--- config.mk ---
export PLATFORM = ihp-sg13g2
export DESIGN_NAME = onehot_decoder_pipe
export DESIGN_NICKNAME = d
export VERILOG_FILES = /design/src/rtl/onehot_dec_pkg.sv /design/src/rtl/code_fifo.sv /design/src/rtl/onehot_decoder_pipe.sv
export SDC_FILE = /design/constraint.sdc
export NUM_CORES = 1
export LEC_CHECK = 0
export ABC_AREA = 0
export BUFFER_PORTS_ARGS = -buffer_cell sg13g2_buf_4
export CAP_MARGIN = 20
export CELL_PAD_IN_SITES_DETAIL_PLACEMENT = 1
export CELL_PAD_IN_SITES_GLOBAL_PLACEMENT = 2
export CORE_MARGIN = 20
export CORE_UTILIZATION = 41
export DETAILED_ROUTE_END_ITERATION = 16
export HOLD_SLACK_MARGIN = 0.15
export MAX_ROUTING_LAYER = Metal4
export PLACE_DENSITY_LB_ADDON = 0.1
export SYNTH_ARGS = -nofsm -noshare
export SYNTH_HDL_FRONTEND = slang
export SYNTH_SLANG_ARGS = --single-unit
--- constraint.sdc ---
create_clock -name clk -period 1.86 [get_ports clk]
set_clock_uncertainty 0.15 [all_clocks]
set_input_delay 0.093 -clock clk [delete_from_list [all_inputs] [get_ports clk]]
set_output_delay 0.093 -clock clk [all_outputs]
set_load 0.005 [all_outputs]
--- src/rtl/onehot_dec_pkg.sv ---
// onehot_dec_pkg
//   Shared definitions for the one-hot encoder / decoder pair.
//   Both ends import this package so the bit order of the 3-bit code
//   (bit 2 = encoder Y0 / MSB, bit 0 = encoder Y2 / LSB) and the one-hot
//   word (bit n set for code n) is defined in exactly one place.
package onehot_dec_pkg;

  localparam int CODE_W   = 3;
  localparam int ONEHOT_W = 8;

  typedef logic [CODE_W-1:0]   code_t;
  typedef logic [ONEHOT_W-1:0] onehot_t;

  // 3-to-8 decode: bit n of the result is set for code n.
  function automatic onehot_t decode_code(input code_t code);
    onehot_t word;
    word       = '0;
    word[code] = 1'b1;
    return word;
  endfunction

  // 8-to-3 encode used on the transmit side. If several bits are set the
  // highest one wins; an all-zero word encodes as 0.
  function automatic code_t encode_onehot(input onehot_t word);
    code_t code;
    code = '0;
    for (int i = 0; i < ONEHOT_W; i++) begin
      if (word[i]) begin
        code = CODE_W'(i);
      end
    end
    return code;
  endfunction

endpackage

--- src/rtl/code_fifo.sv ---
// code_fifo
//   Synchronous FIFO of WIDTH-bit entries with a combinational view of the
//   head entry, so the consumer sees the oldest entry in the same cycle
//   that level becomes non-zero.
// Ports:
//   clk      rising-edge clock
//   rst_n    asynchronous active-low reset (pointers and level only)
//   push     write wr_data at the tail (caller guarantees not full)
//   pop      drop the head entry (caller guarantees not empty)
//   wr_data  entry to store
//   rd_data  head entry (meaningless while level == 0)
//   level    current occupancy, 0..DEPTH
module code_fifo
  import onehot_dec_pkg::*;
#(
  parameter int DEPTH = 4,
  parameter int CNT_W = $clog2(DEPTH) + 1,
  parameter int WIDTH = CODE_W
) (
  input  logic             clk,
  input  logic             rst_n,
  input  logic             push,
  input  logic             pop,
  input  logic [WIDTH-1:0] wr_data,
  output logic [WIDTH-1:0] rd_data,
  output logic [CNT_W-1:0] level
);

  localparam int PTR_W = $clog2(DEPTH);

  logic [WIDTH-1:0] mem_reg [DEPTH];
  logic [PTR_W-1:0] wr_ptr_reg;
  logic [PTR_W-1:0] rd_ptr_reg;
  logic [CNT_W-1:0] level_reg;
  logic [CNT_W-1:0] level_next;

  // Storage needs no reset: an entry is only read after it was written,
  // because the level gates every pop.
  always_ff @(posedge clk) begin
    if (push) begin
      mem_reg[wr_ptr_reg] <= wr_data;
    end
  end

  // DEPTH is a power of two, so the pointers wrap by plain overflow.
  always_ff @(posedge clk or negedge rst_n) begin
    if (!rst_n) begin
      wr_ptr_reg <= '0;
      rd_ptr_reg <= '0;
      level_reg  <= '0;
    end else begin
      if (push) begin
        wr_ptr_reg <= wr_ptr_reg + 1'b1;
      end
      if (pop) begin
        rd_ptr_reg <= rd_ptr_reg + 1'b1;
      end
      level_reg <= level_next;
    end
  end

  // Push and pop together leave the occupancy unchanged.
  always_comb begin
    level_next = level_reg;
    case ({push, pop})
      2'b10:   level_next = level_reg + 1'b1;
      2'b01:   level_next = level_reg - 1'b1;
      default: level_next = level_reg;
    endcase
  end

  assign rd_data = mem_reg[rd_ptr_reg];
  assign level   = level_reg;

endmodule

--- src/rtl/onehot_decoder_pipe.sv ---
// onehot_decoder_pipe
//   Streaming 3-to-8 decoder. Codes arrive over a valid/ready handshake,
//   are buffered as 3-bit values in code_fifo, and the head entry is
//   decoded to a one-hot word on the output handshake.
// Ports:
//   clk        rising-edge clock
//   rst_n      asynchronous active-low reset
//   in_valid   in_code is valid
//   in_ready   a code can be accepted (FIFO not full)
//   in_code    3-bit code, bit 2 = encoder Y0
//   out_valid  out_onehot holds a decoded word (FIFO not empty)
//   out_ready  consumer accepts the word
//   out_onehot decoded word, 8'h00 while out_valid is low
//   level      FIFO occupancy
// Every output is a function of registered FIFO state only, so there is
// no combinational path from an input to an output.
module onehot_decoder_pipe
  import onehot_dec_pkg::*;
#(
  parameter int DEPTH = 4,
  parameter int CNT_W = $clog2(DEPTH) + 1
) (
  input  logic                clk,
  input  logic                rst_n,
  input  logic                in_valid,
  output logic                in_ready,
  input  logic [CODE_W-1:0]   in_code,
  output logic                out_valid,
  input  logic                out_ready,
  output logic [ONEHOT_W-1:0] out_onehot,
  output logic [CNT_W-1:0]    level
);

  localparam logic [CNT_W-1:0] FULL_LEVEL = CNT_W'(DEPTH);

  logic        push;
  logic        pop;
  code_t       head_code;

  // Ready and valid come straight from the occupancy. When full, in_ready
  // is low even if a pop is happening this cycle; the push lands on the
  // following edge instead.
  assign in_ready  = (level != FULL_LEVEL);
  assign out_valid = (level != '0);

  assign push = in_valid  && in_ready;
  assign pop  = out_valid && out_ready;

  code_fifo #(
    .DEPTH (DEPTH),
    .CNT_W (CNT_W),
    .WIDTH (CODE_W)
  ) u_code_fifo (
    .clk     (clk),
    .rst_n   (rst_n),
    .push    (push),
    .pop     (pop),
    .wr_data (in_code),
    .rd_data (head_code),
    .level   (level)
  );

  // Masking keeps the stale/unwritten head entry from leaking out while
  // the FIFO is empty, so an all-zero word means "nothing here".
  assign out_onehot = out_valid ? decode_code(head_code) : '0;

endmodule
==> After elaboration in Yosys (flattened, before gate mapping) <==
Memory sizes are Yosys's and may differ from the RTL's.
Index checks and enable logic that the tools add are counted.
{ "totals": {"memories": 1, "ramBits": 12, "reg_bits": 7, "out_inout_bits": 13, "inputBits": 7, "elab_cells": 24} }
{ "memory_table": {"columns": ["name", "depth", "word_bits", "rd", "rd_ports_with_merged_regs", "wr", "line_no", "source"], "rows": [
  ["u_code_fifo.mem_reg", 4, 3, 1, 0, 1, "code_fifo.sv:31", "logic [WIDTH-1:0] mem_reg [DEPTH];"]
]} }
{ "op_classes": {"order_cmp": 2, "muxes": 6, "eq_ne": 3, "reduce_logical": 5, "add_sub_neg": 4} }
{ "op_table": {"columns": ["cell", "n"], "rows": [
  ["two-way mux 8 bit", 1],
  ["case mux 3 bit (2 select lines)", 1],
  ["adder 2 x 1 -> 2 bit, second input constant", 2],
  ["< comparator 3 x 4 -> 1 bit, second input constant", 1],
  ["adder 3 x 1 -> 3 bit, second input constant", 1],
  ["demux 1 bit (select 3 bit)", 1],
  [">= comparator 3 x 1 -> 1 bit, second input constant", 1],
  ["logical AND 1 bit", 3],
  ["two-way mux 1 bit", 3],
  ["!= test 3 bit, second input constant", 1],
  ["nonzero test 3 bit", 1],
  ["subtractor 3 x 1 -> 3 bit, second input constant", 1],
  ["equality test 2 x 1 -> 1 bit, second input constant", 1],
  ["equality test 2 bit, second input constant", 1],
  ["nonzero test 2 bit", 1]
]} }

==> Logic depth before layout (Yosys ltp) <==
Gate-level depths: netlist of the first run.
An unclocked memory read counts as a cell.
{ "depth": {"word_depth": 6, "mapped_depth": 5, "depth_no_buf": 4} }

==> Hierarchy <==
A second synthesis of the first run with hierarchy kept.
{ "hier_totals": {"cells_unflattened": 77, "hier_area_um2": 1710.9} }
{ "by_module_without_submodules": {"columns": ["mod", "area_each_um2", "seq_area_each_um2", "instances", "cells_each"], "rows": [
  ["code_fifo", 1544.0, 930.8, 1, 58],
  ["onehot_decoder_pipe", 166.9, 0.0, 1, 19]
]} }

==> Least setup slack after synthesis of the first run <==
OpenSTA, ideal clock, no wires.
{ "synth_timing": {"path_type": "register to register", "start": "reg u_code_fifo.level_reg[0] (netlist: u_code_fifo.level[0])", "end": "mem u_code_fifo.mem_reg[0][0] (netlist name)", "synth_period_minus_slack_ns": 1.028, "t_arrival_ns": 0.755, "setup_slack_ns": 0.832, "setup_ns": 0.123, "path_stages_with_launch": 6, "path_buffers": 1, "required_ns": 1.587, "cell_sequence": "dfrbpq_1 -> buf_8 -> nor2_2 -> a21oi_1 -> nor2b_2 -> mux2_2"} }
{ "synth_between": {"elab_chain_cells": 4} }
{ "synth_lines": {"columns": ["item", "line_no", "source"], "rows": [
  ["from (decl)", "code_fifo.sv:34", "logic [CNT_W-1:0] level_reg;"],
  ["from (signal assigned)", "code_fifo.sv:58", "level_reg <= level_next;"],
  ["!= test 3 bit", "onehot_decoder_pipe.sv:43", "assign in_ready = (level != FULL_LEVEL);"],
  ["logical AND 1 bit", "onehot_decoder_pipe.sv:46", "assign push = in_valid && in_ready;"],
  ["two-way mux 1 bit", "code_fifo.sv:40", "if (push) begin"],
  ["two-way mux 1 bit (not written as such)", "code_fifo.sv:41", "mem_reg[wr_ptr_reg] <= wr_data;"],
  ["to (decl)", "code_fifo.sv:31", null]
]} }
No other way between the ends.

==> Worst setup path after layout of the first run <==
{ "layout_timing": {"start": "reg u_code_fifo.rd_ptr_reg[0]", "end": "out out_onehot[3]"} }
{ "layout_between": {"elab_chain_cells": 6, "elab_cells_between_ends": 7, "cone_classes": "order compare (2); mux (3); reduce/logical (1); memory (1)"} }
{ "layout_lines": {"columns": ["item", "line_no", "source"], "rows": [
  ["from (decl)", "code_fifo.sv:33", "logic [PTR_W-1:0] rd_ptr_reg;"],
  ["from (signal assigned)", "code_fifo.sv:56", "rd_ptr_reg <= rd_ptr_reg + 1'b1;"],
  ["memory (4 x 3 bit) (*)", null, null],
  ["< comparator 3 x 4 -> 1 bit (not written as such) or >= comparator 3 x 1 -> 1 bit (tied branches)", "onehot_dec_pkg.sv:18", "word[code] = 1'b1;"],
  ["logical AND 1 bit (not written as such)", "onehot_dec_pkg.sv:18", null],
  ["two-way mux 1 bit (not written as such)", "onehot_dec_pkg.sv:18", null],
  ["demux 1 bit (select 3 bit) (*)", "onehot_dec_pkg.sv:18", null],
  ["two-way mux 8 bit (*)", "onehot_decoder_pipe.sv:65", "assign out_onehot = out_valid ? decode_code(head_code) : '0;"],
  ["to (decl)", "onehot_decoder_pipe.sv:30", "output logic [ONEHOT_W-1:0] out_onehot,"]
]} }
Mark *: on every way between the ends. The rest lies on a longest branch, timed or not.

==> metrics.md, run 1 <==
| Metric | Value |
|---|---|
| Metal3 usage | roughly 7.6% |
| Gr busiest metal | Metal2 |
| I/O pins | 20 |
| Clock net sink count | 19 |
| Post-route ant nets | 0 |
| Worst EP required | 1.62 ns |
| Hold crit path type | register to register |
| Post-Route WL | about 3400 µm |
| Pwr Density | 792 nW/µm² |
| CTS Buf Count | 5 |
| Largest net degree at the start of global routing | 9 |
| CTS Buffer Depth | 2 |
| LEAKAGE | 127 nW |
| Gr usage total | 6.60% |
| Core area | 4290 µm² |
| Avg Cell Area, Syn | just over 20 µm² |
| Crit path DAT | 1.14 ns |
| #FFs+latches synth | 19 |
| Post-CTS Setup Inserts | 0 |
| Crit path max-delay cell type | mux4_1 |
| Die height | about 110 µm |
| Vias per cell | 5.79 |
| Fmax achieved | slightly above 0.7 GHz |
| Sequential area share after synthesis | between 50% and 60% |
| CP peak stage delay | approximately 0.32 ns |
| Antenna cell count | 0 |
| IO buf count | 19 |
| CP delay by family, top | multiplexers |
| WL/cell | approximately 26 µm |
| Fraction of layout cells with a size suffix above 1 | 24.1% |
| Outcome | finished clean |
| Synth warnings | 1 |
| Final Power | 1.82 mW |
| Hold Fails Final Rpt | 0 |
| Clock Pin Slew Worst Setup and Hold Paths | about 0.060 ns |
| # setup viols final | 0 |
| Post-layout min period | 1.39 ns |
| Nets | 141 |
| Final worst-path cycle share | between 70% and 80% |
| Max Cap Violations | 0 |
| GP Congestion | ~0.6 |
| RSZ-0062 raised after global routing | no |
| Max FFs per register | 12 |
| Metal2 Resource Use GR | about an eighth |
| Drt initial violations | 35 |
| Critical path startpoint category | register |
| Clock latency on the worst-skew pair | around 0.18 ns |
| Top post-synthesis cells by area | dfrbpq_1 51%, mux2_1 9.9%, mux4_1 6.2% |
| Full die area | 11,500 µm² |
| Synth top area share | approximately 50% |
| Root Driver | buf_2 |
| DP HPWL | between 2000 and 3000 µm |
| Global-route wire length before repair | 5640 µm |
| WP buf/inv | 1 |
| Unique masters post-synth | 26 |
| Worst-path maximum fanout | 5 |
| Metal4 Use GR | 0% |
| Syn-to-layout area delta | 25.1% |
| Setup TNS | 0 ns |
| Least-Margin Pin Slew | 0.203 ns |
| Yosys top cell by area | dfrbpq_1 |
| Num rows | 17 |
| Most used DFF post-synth | dfrbpq_1 |
| DR pass1 iterations | 4 |
| Critical path class | register to output pin |
| Endpoint class of the critical path | output pin |
| Htree depth | 2 |
| Overall via count from detail_route | a little under 800 |
| Die X | 107 µm |
| Synth Instances | just over 90 |
| Initial antenna violation count | 0 |
| Slew headroom | 91.9% |
| DRC | 0 |
| Maximum VDD drop | between 15 and 20 mV |
| Synthesized area | between 1500 and 2000 µm² |
| GRT Residual Overflow | 0 |
| Slew Viols, Final | 0 |
| Initial Util | 43.0% |
| # Taps | 0 |
| CTS tree | done |
| Max-fanout violation count | 0 |
| Critical Path, Cell by Cell | mux4_1, nand2b_1, nor2_1, buf_4 |
| Most frequent cells in the layout | 19 x buf_4, 19 x dfrbpq_1, 12 x tiehi |
| Vias in the first global route | a little under 900 |
==> final cells by class <==
cell class | count | area (µm²)
Sequential cell | 19 | 931
Timing Repair Buffer | 29 | 403
Multi-Input combinational cell | 66 | 827
Inverter | 1 | 5.44
Clock inverter | 1 | 5.44
Fill cell | 282 | 1980
Tie cell | 12 | 87.1
Clock buffer | 5 | 45.4
==> repair_timing <==
action	CTS	global route
resized for setup	0	0
endpoints found under the hold margin	26	0
hold buffers	6	0
==> where the power goes <==
part	internal, mW	total [mW]	switching, mW
clock	0.0552	0.143	0.0879
sequential	0.832	0.944	0.112
combinational	0.445	0.737	0.293
total	1.33	1.82	0.493
==> logic make-up after synthesis <==
kind of cell | Yosys count | share of synthesized area (%)
other | 1 | 0.394
flip-flops | 19 | 50.5
AND/OR/NAND/NOR | 37 | 17.2
XOR/XNOR | 4 | 3.15
AO/OA/AOI/OAI | 9 | 5.22
buffers and inverters | 5 | 4.14
multiplexers | 16 | 19.3
==> Yosys cell counts (all sizes together), types with 2 or more instances <==
cell,number
a21oi,5
nor2b,5
nand2,10
dfrbpq,19
mux2,13
xnor2,3
nand3,2
nor3,2
o21ai,2
nand2b,6
nor2,10
mux4,3
buf,4
==> final timing paths <==
path	startpoint	end	slack, ns	cells after the start
max in group asynchronous	rst_n	u_code_fifo.level[2]	1.20	2
setup reg to reg	u_code_fifo.level[2]	u_code_fifo.level[0]	0.78	5
min in group asynchronous	rst_n	u_code_fifo.wr_ptr_reg[0]	0.34	2
setup / recovery	u_code_fifo.rd_ptr_reg[0]	out_onehot[3]	0.47	4
hold reg to reg	u_code_fifo.wr_ptr_reg[0]	u_code_fifo.wr_ptr_reg[0]	0.16	1
hold / removal	u_code_fifo.wr_ptr_reg[0]	u_code_fifo.wr_ptr_reg[0]	0.16	1
==> through the flow <==
stage / area [µm²] / hold WS (ns) / setup slack, ns / utilization [%] / std cells
floorplan: 1920 / 0.0400 / 0.832 / - / 102
detailed placement: 2160 / 0.144 / 0.682 / 50.3 / 121
global placement: 2160 / 0.132 / 0.747 / 50.3 / 121
global route: 2300 / 0.178 / 0.356 / 53.7 / 133
CTS: 2300 / 0.166 / 0.450 / 53.7 / 133
finish: 2300 / 0.157 / 0.473 / 53.7 / 133
==> layer usage <==
metal,wire [µm],vias up
Metal1,-,401
Metal2,1760,366
Metal3,1610,3
Metal4,18,0
Metal5,0,-
Power figures use the tool's default switching activity.
==> run 2, diff against run 1 <==
- CORE_UTILIZATION: 41 -> 38
- clock period: 1.86 -> 1.4 ns (I/O delays scaled with it)
==> metrics.md, run 2 (synthesis gave the netlist of run 1 again) <==
| Metric | Value |
|---|---|
| Overall via count from detail_route | 746 (was 770) |
| Placed inst area | 2160 µm² (unchanged) |
| Post-layout min period | 1.32 ns |
| DR pass1 iterations | 2 (was 4) |
| Clock net sink count | 19 (unchanged) |
| Vias in the first global route | 856 (was 892) |
| Gr busiest metal | Metal2 (unchanged) |
| Most frequent cells in the layout | 19 x buf_4, 18 x dfrbpq_1, 13 x dlygate4sd3_1 (was 19 x buf_4, 19 x dfrbpq_1, 12 x tiehi) |
| Maximum VDD drop | 4.85 mV (was 18.6 mV) |
| Full die area | 12,000 µm² (was 11,500 µm²) |
| Clock Pin Slew Worst Setup and Hold Paths | 0.06 ns (about the same) |
| Endpoint class of the critical path | register (was output pin) |
| Gr usage total | 5.69% (was 6.60%) |
| I/O pins | 20 (unchanged) |
| Post-Route WL | 3330 µm (was 3390 µm) |
| Hold crit path type | register to register (unchanged) |
| Initial antenna violation count | 0 (unchanged) |
| Post-route ant nets | 0 (unchanged) |
| Storage cell area | 933 µm² (was 931 µm²) |
| Outcome | finished clean (unchanged) |
| Critical path class | register to register (was register to output pin) |
| Slew Viols, Final | 0 (unchanged) |
| Post-route setup slack | 0.0750 ns (was 0.473 ns) |
| Drt initial violations | 19 (was 35) |
| DP HPWL | 2470 µm (was 2590 µm) |
| Least-Margin Pin Slew | 0.193 ns (was 0.203 ns) |
| Worst-path maximum fanout | 4 (was 5) |
| Largest net degree at the start of global routing | 9 (unchanged) |
| Die X | 110 µm (was 107 µm) |
| Max FFs per register | 12 (unchanged) |
| Core area | 4440 µm² (was 4290 µm²) |
| Final worst-path cycle share | between 90% and 100% |
| CTS Buffer Depth | 2 (unchanged) |
| CTS tree | done (unchanged) |
| Vias per cell | 5.25 (was 5.79) |
| # Taps | 0 (unchanged) |
| CTS Buf Count | 5 (unchanged) |
| Htree depth | 2 (unchanged) |
| Critical path startpoint category | register (unchanged) |
| Setup TNS | 0 ns (unchanged) |
| Root Driver | buf_2 (unchanged) |
| # setup viols final | 0 (unchanged) |
| Metal3 usage | 7.09% (was 7.58%) |
| Commonest non-fill, non-tap cell in the layout | buf_4 |
| Crit path DAT | 1.24 ns (was 1.14 ns) |
| DP Worst Slack | 0.264 ns (was 0.682 ns) |
| Max Cap Violations | 0 (unchanged) |
| Max-fanout violation count | 0 (unchanged) |
| Worst EP required | 1.32 ns (was 1.62 ns) |
| WL/cell | 23.4 µm (was 25.5 µm) |
| Initial Util | 41.5% (was 43.0%) |
| Global-route wire length before repair | 5350 µm (was 5640 µm) |
| IO buf count | 19 (unchanged) |
| Fraction of layout cells with a size suffix above 1 | 24.6% (was 24.1%) |
| GP Congestion | 0.596 (was 0.594) |
| LEAKAGE | 128 nW (was 127 nW) |
| Fmax achieved | between 0.7 and 0.8 GHz |
| Hold Fails Final Rpt | 0 (unchanged) |
| Pwr Density | 1030 nW/µm² (was 792 nW/µm²) |
| Num rows | 17 (unchanged) |
| DRC | 0 (unchanged) |
| Final Instance Area | 2450 µm² (was 2300 µm²) |
| Slew headroom | 92.3% (was 91.9%) |
| Antenna cell count | 0 (unchanged) |
| Syn-to-layout area delta | 33.0% (was 25.1%) |
| Nets | 150 (was 141) |
| Metal2 Resource Use GR | 9.52% (was 11.9%) |
| RSZ-0062 raised after global routing | no (unchanged) |
| Die height | 110 µm (was 107 µm) |
| Clock latency on the worst-skew pair | 0.18 ns (about the same) |
| Fillers | 291 (was 282) |
| Metal4 Use GR | 0% (unchanged) |
| GRT Residual Overflow | 0 (unchanged) |
| Area of the multi-input gates | 835 µm² (was 827 µm²) |
[run 2: per-stage QoR]
stage / power, mW / hold WS [ns] / instances / utilization (%)
after floorplan: 1.89 / 0.0170 / 102 / -
after global placement: 2.22 / 0.127 / 121 / 48.5
after detailed placement: 2.23 / 0.128 / 121 / 48.5
after CTS: 2.54 / 0.133 / 141 / 54.8
after global routing: 2.69 / 0.165 / 142 / 55.1
final: 2.52 / 0.153 / 142 / 55.1
[run 2: final timing paths]
check	cells past startpoint	slack, ns	startpoint	to
worst max-delay path	5	0.08	u_code_fifo.level[0]	u_code_fifo.mem_reg[1][0]
worst min-delay path	1	0.15	u_code_fifo.wr_ptr_reg[0]	u_code_fifo.wr_ptr_reg[0]
worst max register to register	5	0.08	u_code_fifo.level[0]	u_code_fifo.mem_reg[1][0]
worst min register to register	1	0.15	u_code_fifo.wr_ptr_reg[0]	u_code_fifo.wr_ptr_reg[0]
max in group asynchronous	2	0.75	rst_n	u_code_fifo.rd_ptr_reg[0]
min in group asynchronous	2	0.32	rst_n	u_code_fifo.wr_ptr_reg[0]
[run 2: area by class of cell]
class                           instances  area share (%)
Timing Repair Buffer                   38            22.0
Tie cell                               12            3.56
Inverter                                1           0.222
Clock buffer                            5            1.85
Multi-Input combinational cell         66            34.1
Sequential cell                        19            38.1
Clock inverter                          1           0.222
[run 2: worst max-delay path, stage by stage (launching register included)]
cell	delay [ns]
dfrbpq_1	0.21
nor2_2	0.07
a21oi_2	0.09
nor2b_2	0.15
mux2_1	0.18
dlygate4sd3_1	0.37
[run 2: timing repair]
action	4_1_cts	5_1_grt
hold buffers	14	0
endpoints found under the hold margin	26	0
endpoints found under the setup margin	0	13
setup buffers	0	1
gates resized for setup	0	4
[run 2: layer usage]
metal   wire length [µm]  up-vias
Metal5                 0        -
Metal3              1610        0
Metal2              1720      329
Metal4                 0        0
Metal1                 -      417
[run 2: where the power goes]
part | total (mW) | internal [mW] | switching [mW]
Clock | 0.185 | 0.0732 | 0.111
Sequential | 1.26 | 1.11 | 0.149
Combinational | 1.08 | 0.696 | 0.380
Total | 2.52 | 1.88 | 0.640
==> run 3, diff against run 2 <==
- clock period: 1.4 -> 1.3 ns (I/O delays scaled with it)
==> metrics.md, run 3 (synthesis gave the netlist of run 1 again) <==
| Metric | Value |
|---|---|
| Initial Util | 41.5% (unchanged) |
| Post-route setup slack | 0.0613 ns (was 0.0750 ns) |
| Dpl cells | 121 (unchanged) |
| Critical path origin | u_code_fifo.rd_ptr_reg[0] (was u_code_fifo.level[0]) |
| Post-route ant nets | 0 (unchanged) |
| Non-filler instance count after layout | 134 (was 142) |
| RSZ-0062 raised after global routing | yes (was no) |
| Metal4 routed WL | 0 µm (unchanged) |
| Core area | 4440 µm² (unchanged) |
| Crit path DAT | 1.02 ns (was 1.24 ns) |
| Hold_ws | 0.152 ns (was 0.153 ns) |
| Worst-path maximum fanout | 5 (was 4) |
| LEAKAGE | 138 nW (was 128 nW) |
| Share of power burned in registers | 51.7% (was 49.9%) |
| Die height | 110 µm (unchanged) |
| Full die area | 12,000 µm² (unchanged) |
| Post-Route WL | 3200 µm (was 3330 µm) |
| Hold depth | 1 (unchanged) |
| Pwr Density | 1130 nW/µm² (was 1030 nW/µm²) |
| Switching pwr | 700 µW (was 640 µW) |
| I/O pins | 20 (unchanged) |
| CTS tree | done (unchanged) |
| Logic pwr share | 40.4% (was 42.7%) |
| Endpoint class of the critical path | output pin (was register) |
| Htree depth | 2 (unchanged) |
| Syn-to-layout area delta | 26.0% (was 33.0%) |
| Clock Pin Slew Worst Setup and Hold Paths | 0.06 ns (about the same) |
| Fillers | 283 (was 291) |
| Die X | 110 µm (unchanged) |
| Post-layout min period | ~1.2 ns |
| Maximum VDD drop | 6.58 mV (was 4.85 mV) |
| Overall via count from detail_route | 739 (was 746) |
| Final Power | 2.62 mW (was 2.52 mW) |
| Max FFs per register | 12 (unchanged) |
| Final worst-path cycle share | about 95% |
| Max Cap Violations | 0 (unchanged) |
| CTS Buffer Depth | 2 (unchanged) |
| Global-route wire length before repair | 5360 µm (was 5350 µm) |
| Outcome | finished clean (unchanged) |
| DP Worst Slack | 0.171 ns (was 0.264 ns) |
| Gr usage total | 5.75% (was 5.69%) |
| Slew Viols, Final | 0 (unchanged) |
| Hold Fails Final Rpt | 0 (unchanged) |
| Slew headroom | 93.0% (was 92.3%) |
| Fraction of layout cells with a size suffix above 1 | 26.1% (was 24.6%) |
| Fmax achieved | roughly 0.81 GHz |
| Antenna cell count | 0 (unchanged) |
| Most frequent cells in the layout | 19 x buf_4, 18 x dfrbpq_1, 12 x tiehi (was 19 x buf_4, 18 x dfrbpq_1, 13 x dlygate4sd3_1) |
| Critical path class | register to output pin (was register to register) |
| DR pass1 iterations | 4 (was 2) |
| Vias in the first global route | 876 (was 856) |
| Clock net sink count | 19 (unchanged) |
| DRT Metal2 WL | 1620 µm (was 1720 µm) |
| Clock latency on the worst-skew pair | 0.19 ns (was 0.18 ns) |
| Sw Share | 26.7% (was 25.4%) |
| Root Driver | buf_2 (unchanged) |
| Initial antenna violation count | 0 (unchanged) |
| Hold crit path type | register to register (unchanged) |
| DP HPWL | 2510 µm (was 2470 µm) |
| GRT Residual Overflow | 0 (unchanged) |
| Worst EP required | 1.09 ns (was 1.32 ns) |
| Num rows | 17 (unchanged) |
| Drt initial violations | 30 (was 19) |
| # setup viols final | 0 (unchanged) |
| Max-fanout violation count | 0 (unchanged) |
| Nets | 142 (was 150) |
| Critical path startpoint category | register (unchanged) |
| Clock Power Share | 7.9% (was 7.3%) |
| Register-to-Register Path Depth | 4 (was 5) |
| Commonest non-fill, non-tap cell in the layout | buf_4 (unchanged) |
| IO buf count | 19 (unchanged) |
| R2r setup slk | 0.23 ns (was 0.08 ns) |
| Pint | 1.92 mW (was 1.88 mW) |
| DRC | 0 (unchanged) |
| R2r startpoint | u_code_fifo.level[0] (unchanged) |
| Hold_sp | u_code_fifo.wr_ptr_reg[0] (unchanged) |
| Vias per cell | 5.51 (was 5.25) |
| # Taps | 0 (unchanged) |
| Largest net degree at the start of global routing | 9 (unchanged) |
| GP Congestion | 0.597 (was 0.596) |
| WL/cell | 23.9 µm (was 23.4 µm) |
| Least-Margin Pin Slew | 0.174 ns (was 0.193 ns) |
| CTS Buf Count | 5 (unchanged) |
| Metal3 WL | 1580 µm (was 1610 µm) |
==> run 3: layout make-up <==
| class | instances | area [µm²] | area share, % |
|---|---|---|---|
| Timing Repair Buffer | 30 | 410 | 17.7 |
| Inverter | 1 | 5.44 | 0.235 |
| Clock inverter | 1 | 5.44 | 0.235 |
| Clock buffer | 5 | 45.4 | 1.95 |
| Tie cell | 12 | 87.1 | 3.75 |
| Sequential cell | 19 | 933 | 40.2 |
| Multi-Input combinational cell | 66 | 835 | 36.0 |
==> run 3: worst max-delay path: stages (launching register included) <==
cell      delay, ns
dfrbpq_2       0.25
mux4_1         0.27
inv_1          0.05
nand2_2        0.07
nor2_1         0.09
buf_4          0.10
==> run 3: power by group through the flow <==
stage / registers (mW) / logic (mW) / clock network (mW)
after global routing: 1.38 / 1.17 / 0.232
after CTS: 1.36 / 1.05 / 0.214
after floorplan: 1.30 / 0.732 / 0
after detailed placement: 1.37 / 1.03 / 0
final: 1.35 / 1.06 / 0.208
after global placement: 1.37 / 1.02 / 0
==> run 3: routing by layer <==
metal   vias to the layer above  part of all wire, %  global-route usage (%)
Metal4                        0                    0                       0
Metal2                      338                   51                    9.56
Metal1                      401                    -                       -
Metal3                        0                   50                    7.21
Metal5                        -                    0                       -
==> run 3: timing repair <==
item / CTS / global route
endpoints found under the setup margin: 7 / 8
gates resized for setup: 1 / 2
endpoints found under the hold margin: 26 / 0
gates cloned: 0 / 0
hold buffers: 6 / 0
pin swaps: 0 / 0
setup buffers: 0 / 1
==> run 3: final timing paths <==
check                                            end
max                                    out_onehot[2]
min                        u_code_fifo.wr_ptr_reg[0]
max reg2reg                u_code_fifo.mem_reg[0][1]
min reg2reg                u_code_fifo.wr_ptr_reg[0]
max in group asynchronous       u_code_fifo.level[1]
min in group asynchronous  u_code_fifo.wr_ptr_reg[0]
==> run 3: through the flow <==
step,setup TNS [ns],util [%],cell area [µm²]
global route,-0.0935,52.2,2320
detailed placement,0,48.5,2160
floorplan,0,-,1920
CTS,0,51.9,2310
finish,0,52.2,2320
global placement,0,48.5,2160
